## src/rtl/i2s_frame_ctrl_if.sv

```systemverilog
// Bundle of I2S timing outputs and consumer handshake signals for i2s_frame_ctrl.
// master = the frame controller, slave = receiver/consumer side.
interface i2s_frame_ctrl_if;
    logic       en;
    logic       sck;
    logic       ws;
    logic       sample;
    logic [5:0] frame_posn;
    logic       sof;
    logic       ready;
    logic       valid;
    logic       ack;
    logic       overrun;
    logic       clr_ovr;

    modport master (
        input  en, ack, clr_ovr,
        output sck, ws, sample, frame_posn, sof, ready, valid, overrun
    );

    modport slave (
        output en, ack, clr_ovr,
        input  sck, ws, sample, frame_posn, sof, ready, valid, overrun
    );
endinterface

```

## src/rtl/i2s_frame_ctrl.sv

```systemverilog
// I2S master frame timing: sck divider, word select, frame position, sample/sof/ready strobes,
// plus valid/ack handshake with sticky overrun for each completed stereo word.
//
// state | meaning
// IDLE  | outputs quiet, divider and frame position held at 0
// RUN   | free-running 64-bit frames
// DRAIN | en dropped; finish the current frame, then IDLE
module i2s_frame_ctrl #(
    parameter int DIV  = 8,
    parameter int BITS = 16
) (
    input  logic               ck,
    input  logic               rst_n,
    i2s_frame_ctrl_if.master   bus
);
    localparam int             DW        = $clog2(DIV);
    localparam logic [DW-1:0]  DIV_LAST  = DW'(DIV - 1);
    localparam logic [DW-1:0]  DIV_HALF  = DW'(DIV / 2);
    localparam logic [5:0]     EOW_RIGHT = 6'(33 + BITS);

    typedef enum logic [1:0] {IDLE, RUN, DRAIN} state_t;

    state_t        state, state_nxt;
    logic [DW-1:0] div_cnt, div_nxt;
    logic [5:0]    posn, posn_nxt;
    logic          sck_q, sample_q, sof_q, ready_q, valid_q, overrun_q;
    logic          sof_nxt, frame_end, new_ovr;

    assign frame_end = (div_cnt == DIV_LAST) && (posn == 6'd63);
    assign new_ovr   = ready_q && valid_q && !bus.ack;

    always_comb begin
        state_nxt = state;
        case (state)
            IDLE:    if (bus.en) state_nxt = RUN;
            RUN:     if (!bus.en) state_nxt = DRAIN;
            DRAIN: begin
                if (bus.en)         state_nxt = RUN;
                else if (frame_end) state_nxt = IDLE;
            end
            default: state_nxt = IDLE;
        endcase
    end

    // Next divider/position; registered outputs are derived from these so they line up with div_cnt.
    always_comb begin
        div_nxt  = '0;
        posn_nxt = '0;
        sof_nxt  = 1'b0;
        if (state != IDLE && state_nxt != IDLE) begin
            if (div_cnt == DIV_LAST) begin
                div_nxt  = '0;
                posn_nxt = posn + 6'd1;
                sof_nxt  = (posn == 6'd63);
            end else begin
                div_nxt  = div_cnt + DW'(1);
                posn_nxt = posn;
            end
        end else if (state == IDLE && state_nxt == RUN) begin
            sof_nxt = 1'b1;
        end
    end

    always_ff @(posedge ck or negedge rst_n) begin
        if (!rst_n) begin
            state     <= IDLE;
            div_cnt   <= '0;
            posn      <= '0;
            sck_q     <= 1'b0;
            sample_q  <= 1'b0;
            sof_q     <= 1'b0;
            ready_q   <= 1'b0;
            valid_q   <= 1'b0;
            overrun_q <= 1'b0;
        end else begin
            state    <= state_nxt;
            div_cnt  <= div_nxt;
            posn     <= posn_nxt;
            sck_q    <= (div_nxt >= DIV_HALF);
            sample_q <= (div_nxt == DIV_HALF);
            sof_q    <= sof_nxt;
            ready_q  <= sample_q && (posn == EOW_RIGHT);
            if (ready_q)      valid_q <= 1'b1;
            else if (bus.ack) valid_q <= 1'b0;
            if (new_ovr)          overrun_q <= 1'b1;
            else if (bus.clr_ovr) overrun_q <= 1'b0;
        end
    end

    assign bus.sck        = sck_q;
    assign bus.ws         = posn[5];
    assign bus.sample     = sample_q;
    assign bus.frame_posn = posn;
    assign bus.sof        = sof_q;
    assign bus.ready      = ready_q;
    assign bus.valid      = valid_q;
    assign bus.overrun    = overrun_q;
endmodule

```

## src/flat_wrapper.sv

```systemverilog
// flat-port wrapper written by rule: the top's interface ports become plain ports
module i2s_frame_ctrl_flat 
#(
    parameter int DIV  = 8,
    parameter int BITS = 16
)
  (ck, rst_n, bus_en, bus_ack, bus_clr_ovr, bus_sck, bus_ws, bus_sample, bus_frame_posn, bus_sof, bus_ready, bus_valid, bus_overrun);
  i2s_frame_ctrl_if bus_i ();
  input  logic ck;
  input  logic rst_n;
  input wire logic [$bits(bus_i.en)-1:0] bus_en;
  input wire logic [$bits(bus_i.ack)-1:0] bus_ack;
  input wire logic [$bits(bus_i.clr_ovr)-1:0] bus_clr_ovr;
  output wire logic [$bits(bus_i.sck)-1:0] bus_sck;
  output wire logic [$bits(bus_i.ws)-1:0] bus_ws;
  output wire logic [$bits(bus_i.sample)-1:0] bus_sample;
  output wire logic [$bits(bus_i.frame_posn)-1:0] bus_frame_posn;
  output wire logic [$bits(bus_i.sof)-1:0] bus_sof;
  output wire logic [$bits(bus_i.ready)-1:0] bus_ready;
  output wire logic [$bits(bus_i.valid)-1:0] bus_valid;
  output wire logic [$bits(bus_i.overrun)-1:0] bus_overrun;
  assign bus_i.en = bus_en;
  assign bus_i.ack = bus_ack;
  assign bus_i.clr_ovr = bus_clr_ovr;
  assign bus_sck = bus_i.sck;
  assign bus_ws = bus_i.ws;
  assign bus_sample = bus_i.sample;
  assign bus_frame_posn = bus_i.frame_posn;
  assign bus_sof = bus_i.sof;
  assign bus_ready = bus_i.ready;
  assign bus_valid = bus_i.valid;
  assign bus_overrun = bus_i.overrun;
  i2s_frame_ctrl #(.DIV(DIV), .BITS(BITS)) u_core (.ck(ck), .rst_n(rst_n), .bus(bus_i));
endmodule
```

## config.mk

```make
export PLATFORM = asap7
export DESIGN_NAME = i2s_frame_ctrl_flat
export DESIGN_NICKNAME = d
export VERILOG_FILES = /design/src/rtl/i2s_frame_ctrl_if.sv /design/src/rtl/i2s_frame_ctrl.sv /design/src/flat_wrapper.sv
export SDC_FILE = /design/constraint.sdc
export NUM_CORES = 1
export LEC_CHECK = 0
export BUFFER_PORTS_ARGS = -buffer_cell BUFx3_ASAP7_75t_R
export CORE_MARGIN = 1
export CORE_UTILIZATION = 35
export CORNER = WC
export DETAILED_ROUTE_END_ITERATION = 8
export PLACE_DENSITY_LB_ADDON = 0.08
export SLEW_MARGIN = 20
export SYNTH_ARGS = -nofsm -noshare
export SYNTH_HDL_FRONTEND = slang
export SYNTH_SLANG_ARGS = --single-unit
export TNS_END_PERCENT = 1
```

## constraint.sdc

```tcl
# times in ps, capacitances in fF
create_clock -name ck -period 1070 [get_ports ck]
set_clock_uncertainty 15 [all_clocks]
set_input_delay 107 -clock ck [delete_from_list [all_inputs] [get_ports ck]]
set_output_delay 107 -clock ck [all_outputs]
set_load 1 [all_outputs]
```

==> results of run 1 <==
[layout make-up]
cell class	count	share of cell area [%]
tie	16	4.724
clock buffer	4	2.657
inverter	18	5.315
timing repair buffer	17	10.04
multi-input combinational	40	28.44
tap	40	7.874
sequential	16	40.94
[through the flow]
stage | util, % | power [mW] | hold slack, ps | setup WS, ps | cell area, µm²
6_report | 48.38 | 0.02255 | 20.94 | 638.3 | 14.81
2_1_floorplan | - | 0.01303 | 63.75 | 656.1 | 12.06
5_1_grt | 48.38 | 0.02339 | 18.99 | 630.3 | 14.81
4_1_cts | 48.38 | 0.02276 | 20.77 | 636.3 | 14.81
3_3_place_gp | 47.10 | 0.01380 | 85.69 | 644.5 | 14.42
3_5_place_dp | 47.10 | 0.01385 | 85.39 | 644.3 | 14.42
[critical path, delay by kind of cell, from the launching register on]
kind,cells,cell delay [ps]
XOR/XNOR,1,50
AND/OR/NAND/NOR,3,220
flip-flops,1,120
[where the power goes]
group / internal, mW / switching [mW]
Combinational: 0.00185 / 0.00175
Clock: 0.00470 / 0.00429
Sequential: 0.00911 / 0.000687
[worst paths after layout]
path	from	to	slack, ps	cells past startpoint
max reg2reg	u_core.div_cnt[1]	u_core.bus.frame_posn[5]	638	4
max in group asynchronous	rst_n	u_core.div_cnt[2]	990	1
min	rst_n	u_core.bus.frame_posn[4]	21	1
min reg2reg	u_core.bus.overrun	u_core.bus.overrun	84	2
min in group ck	bus_en	u_core.state[0]	47	2
max	u_core.div_cnt[1]	u_core.bus.frame_posn[5]	638	4
[routing by layer]
layer / GRT usage (%) / wire length, µm
M2: 9.794 / 72
M3: 7.188 / 82
M4: 1.682 / 20
M5: 2.003 / 6
M6: 0 / 0
M7: 0 / 0
[layout by cell type (no fill, tap or decap)]
cell type	synthesis	routed
OR2x2	2	2
INVx1	18	18
BUFx8	0	1
AND3x1	6	6
DFFASRHQNx1	16	16
XNOR2x2	2	2
TIEHIx1	1	16
NOR2x1	2	2
AND4x2	1	1
BUFx3	0	17
AO32x1	1	1
BUFx2	2	3
OR4x2	1	1
AOI211x1	1	1
AND2x2	3	3
AND2x4	3	3
OR3x1	3	3
OAI21x1	1	1
AO21x1	3	3
OR4x1	2	2
NAND2x1	4	4
OA21x2	3	3
XOR2x2	1	1
OR5x2	1	1
[flip-flops by register name, indices dropped and copies added, names as in the netlist]
register and count:
u_core.bus.valid 1, u_core.state 2, u_core.bus.ready 1, u_core.bus.frame_posn 6, u_core.bus.overrun 1, u_core.bus.sample 1, u_core.div_cnt 3, u_core.bus.sof 1
[kinds of logic after synthesis]
group,count (synthesis),share of synthesized area (%)
and+or+nand+nor,28,24.17
DFF,16,53.20
xor gates and xnor gates,3,4.220
buffers and inverters,21,9.463
AOI/OAI and AO/OA,9,8.568
other,1,0.3836
==> metrics.md, run 1 <==
| Metric | Value |
|---|---|
| Root Buffer | BUFx2 |
| GR Overflow Total | 0 |
| Final antenna-violating net count | 0 |
| Area of the multi-input gates | ~4.2 µm² |
| CTS tree | built |
| Top_reg_cell synth | DFFASRHQNx1 |
| Status | completed |
| Hold crit path type | input pin to async pin |
| Sum Neg Setup Slack | 0 ps |
| Vias per inst | approximately 5.1 |
| First-pass GRT wire length | around 310 µm |
| Clock Tree Buf Depth | 2 |
| Ports | 18 |
| Postcts setup bufs | 0 |
| Die width | between 7 and 8 µm |
| Area Overhead vs Synth | 29.92% |
| Placement row count | 20 |
| Worst Setup End Kind | flip-flop |
| Max cap viols | 0 |
| Area contributors post-synth | DFFASRHQNx1, INVx1, AND3x1, AND2x4, NAND2x1 |
| GRT Total Usage | between 4 and 5% |
| Crit path required time | about 1100 ps |
| Post-CTS sizing | 0 |
| Startpoint Class | flip-flop |
| Pin count of the biggest net entering global routing | 17 |
| Finish-stage setup viols | 0 |
| GP Congestion | around 0.46 |
| Tightest Pin Transition | roughly 120 ps |
| Mapped cell area | approximately 11 µm² |
| Count of cell types in the netlist | 23 |
| Max frequency | ~2300 MHz |
| Clock period minus worst slack | 431.7 ps |
| CTS Buf Count | 3 |
| Sequential-to-total area share from yosys stat | between 50% and 60% |
| Worst-path clk slew | ~44 ps |
| Max incr delay on CP | ~120 ps |
| Period utilization | slightly above 40% |
| PwrDens | approximately 1500 mW/mm² |
| Fillers | about 170 |
| Finished Layout Cells | between 150 and 200 |
| Vias | approximately 760 |
| Ant diodes | 0 |
| Rel. slew slack | 62.99% |
| Lkg Pwr | 164.1 nW |
| Clk Latency, worst-skew pair | ~64 ps |
| FF/Latch Area | 6.065 µm² |
| Number of port buffers | 17 |
| Peak fanout along the critical path | 6 |
| Core ar. | about 31 µm² |
| Vias in the first global route | between 700 and 800 |
| Post-synth top area share | a little over half |
| Ratio of cells with drive above 1 in the final layout | around 34% |
| Area leader, netlist | DFFASRHQNx1 |
| Post-synth ARST share | between 90% and 100% |
| Nets | ~120 |
| Final Max Tran Viols | 0 |
| Mapped Cells | 78 |
| WP data arrival | around 450 ps |
| Initial DRC count | 11 |
| Synth Register Bits | 16 |
| Worst path slowest cell | DFFASRHQNx1 |
| DP Wirelength | 141.7 µm |
| RSZ-0062 raised after global routing | false |
| CP cell instances | OR5x2 -> OR4x2 -> XNOR2x2 -> AND2x4 |
| H-tree level count | 1 |
| Syn avg cell area | 0.1462 µm² |
| Count leader, synth | INVx1 |
| CTS Hold Bufs | 0 |
| Die Y | 7.707 µm |
| Peak supply drop | between 0.6 and 0.7 mV |
| Ys Warns | 1 |
| Final hold vios | 0 |
| Placed Cells | roughly 150 |
| Drt drc | 0 |
| DR pass1 iterations | 2 |
| Synth cell count leaders | INVx1, DFFASRHQNx1, AND3x1, NAND2x1 |
| Routed wire length | around 180 µm |
| WL/cell | roughly 1.2 µm |
| Initial Utilization | approximately 37% |
| Worst Setup Path Type | flip-flop to flip-flop |
| Sink Count | 16 |
| Die area | between 50 and 60 µm² |
Note: power is estimated with default switching activity, not from simulation.
==> inputs of run 2 (changes only) <==
==> constraint.sdc (replaced) <==
# times in ps, capacitances in fF
create_clock -name ck -period 450 [get_ports ck]
set_clock_uncertainty 15 [all_clocks]
set_input_delay 45 -clock ck [delete_from_list [all_inputs] [get_ports ck]]
set_output_delay 45 -clock ck [all_outputs]
set_load 1 [all_outputs]
==> metrics.md, run 2 (same netlist as run 1, synthesis figures left out) <==
| Metric | Value |
|---|---|
| CTS Hold Bufs | 5 |
| Finish-stage setup viols | 0 |
| Lkg Pwr | 175.6 nW |
| DP Wirelength | around 150 µm |
| Max cap viols | 0 |
| Worst path slowest cell | DFFASRHQNx1 |
| Setup crit end | u_core.bus.frame_posn[5] |
| Placement row count | 20 |
| Clock Tree Buf Depth | 2 |
| Area of the multi-input gates | around 4.2 µm² |
| Postcts setup bufs | 0 |
| Post-CTS sizing | 0 |
| First-pass GRT wire length | 330 µm |
| Worst Setup End Kind | flip-flop |
| CP cell instances | OR5x2 -> OR4x2 -> XNOR2x2 -> AND2x4 |
| Commonest non-fill, non-tap cells in the layout | INVx1, BUFx3, DFFASRHQNx1, TIEHIx1, BUFx2 |
| Vias per inst | slightly below 5 |
| Routed wire length | ~190 µm |
| Final antenna-violating net count | 0 |
| Worst path depth | 4 |
| Max frequency | around 2400 MHz |
| Number of port buffers | 17 |
| Root Buffer | BUFx2 |
| PwrDens | between 3000 and 4000 mW/mm² |
| WP data arrival | roughly 440 ps |
| GRT Total Usage | roughly 4.3% |
| Die Y | between 7 and 8 µm |
| Die area | 59.40 µm² |
| Post-layout util | 50.76% |
| Rel. slew slack | ~61% |
| Status | completed |
| Most common cell after layout, fill and taps aside | INVx1 |
| R2r setup slk | roughly 36 ps |
| Crit path max-delay family | simple AND/OR/NAND/NOR gates |
| CP Launch Point | u_core.div_cnt[2] |
| WL/cell | roughly 1.2 µm |
| Clk Latency, worst-skew pair | between 60 and 70 ps |
| Max FFs per register | 6 |
| Fillers | about 180 |
| Tightest Pin Transition | roughly 130 ps |
| FF/Latch Area | between 6 and 7 µm² |
| Worst-path clk slew | 44 ps |
| Clock period minus worst slack | 414.2 ps |
| Initial DRC count | 12 |
| Core ar. | 30.62 µm² |
| DR pass1 iterations | 3 |
| Area Overhead vs Synth | 36.31% |
| Startpoint Class | flip-flop |
| Vias in the first global route | 771 |
| CTS Buf Count | 3 |
| Worst Setup Path Type | flip-flop to flip-flop |
| Critical R2R Capture | u_core.bus.frame_posn[5] |
| RR Startpoint | u_core.div_cnt[2] |
| Ratio of cells with drive above 1 in the final layout | about two fifths |
| Bufs and invs on worst path | 0 |
| GP Congestion | around 0.46 |
| Max incr delay on CP | ~110 ps |
| Drt drc | 0 |
| Ports | 18 |
| Sink Count | 16 |
| Ant diodes | 0 |
| GR Overflow Total | 0 |
| Final Max Tran Viols | 0 |
| Peak supply drop | around 1.7 mV |
| Pin count of the biggest net entering global routing | 17 |
| Die width | ~7.7 µm |
| Crit path required time | 472 ps |
| Sum Neg Setup Slack | 0 ps |
| H-tree level count | 1 |
| Final hold vios | 0 |
| CTS tree | built |
| Nets | 127 |
| Vias | between 700 and 800 |
| Initial Utilization | a little under two fifths |
| Period utilization | between 90% and 100% |
| RSZ-0062 raised after global routing | false |
| R2R cell count | 4 |
| Hold crit path type | input pin to flip-flop |
| Peak fanout along the critical path | 4 |
-- run 2: worst min path at each step --
| stage | from | to | slack (ps) | cells after the start |
|---|---|---|---|---|
| after floorplan | rst_n | u_core.bus.frame_posn[0] | 2 | 0 |
| after global placement | rst_n | u_core.bus.sof | 39 | 1 |
| after detailed placement | rst_n | u_core.bus.sof | 39 | 1 |
| after CTS | bus_en | u_core.state[0] | 10 | 3 |
| after global routing | bus_en | u_core.state[0] | 8 | 3 |
| final | bus_en | u_core.state[0] | 12 | 3 |
-- run 2: worst register-to-register path: cells and delay by family, from the launching register on --
kind	cells	stage delay (ps)
DFF	1	113
and+or+nand+nor	3	209
xor gates and xnor gates	1	51
-- run 2: through the flow --
| stage | instances | total power, mW | cell area [µm²] | hold WS (ps) | setup WS (ps) |
|---|---|---|---|---|---|
| CTS | 161 | 0.05518 | 15.54 | 10.46 | 35.32 |
| global route | 161 | 0.05706 | 15.54 | 8.147 | 29.96 |
| detailed placement | 152 | 0.03345 | 14.78 | 39.28 | 43.43 |
| finish | 161 | 0.05473 | 15.54 | 11.54 | 35.79 |
| global placement | 152 | 0.03338 | 14.78 | 38.95 | 46.23 |
| floorplan | 93 | 0.03081 | 12.06 | 1.752 | 36.15 |
-- run 2: area by class of cell --
class,count,area share [%]
multi-input combinational,40,27.11
clock buffer,4,2.533
inverter,18,5.066
tie,16,4.503
timing repair buffer,27,14.26
sequential,16,39.02
tap,40,7.505
-- run 2: where the power goes --
| part | internal (mW) | total [mW] | switching (mW) |
|---|---|---|---|
| Combinational | 0.00539 | 0.0107 | 0.00520 |
| Clock | 0.0112 | 0.0214 | 0.0102 |
| Sequential | 0.0217 | 0.0226 | 0.000938 |
-- run 2: routing by layer --
| metal | track usage, % | share of wire [%] | routed length (µm) |
|---|---|---|---|
| M2 | 9.865 | 41 | 79 |
| M3 | 8.094 | 47 | 91 |
| M4 | 1.612 | 8.3 | 16 |
| M5 | 1.788 | 2.6 | 5 |
| M6 | 0 | 0 | 0 |
| M7 | 0 | 0 | 0 |
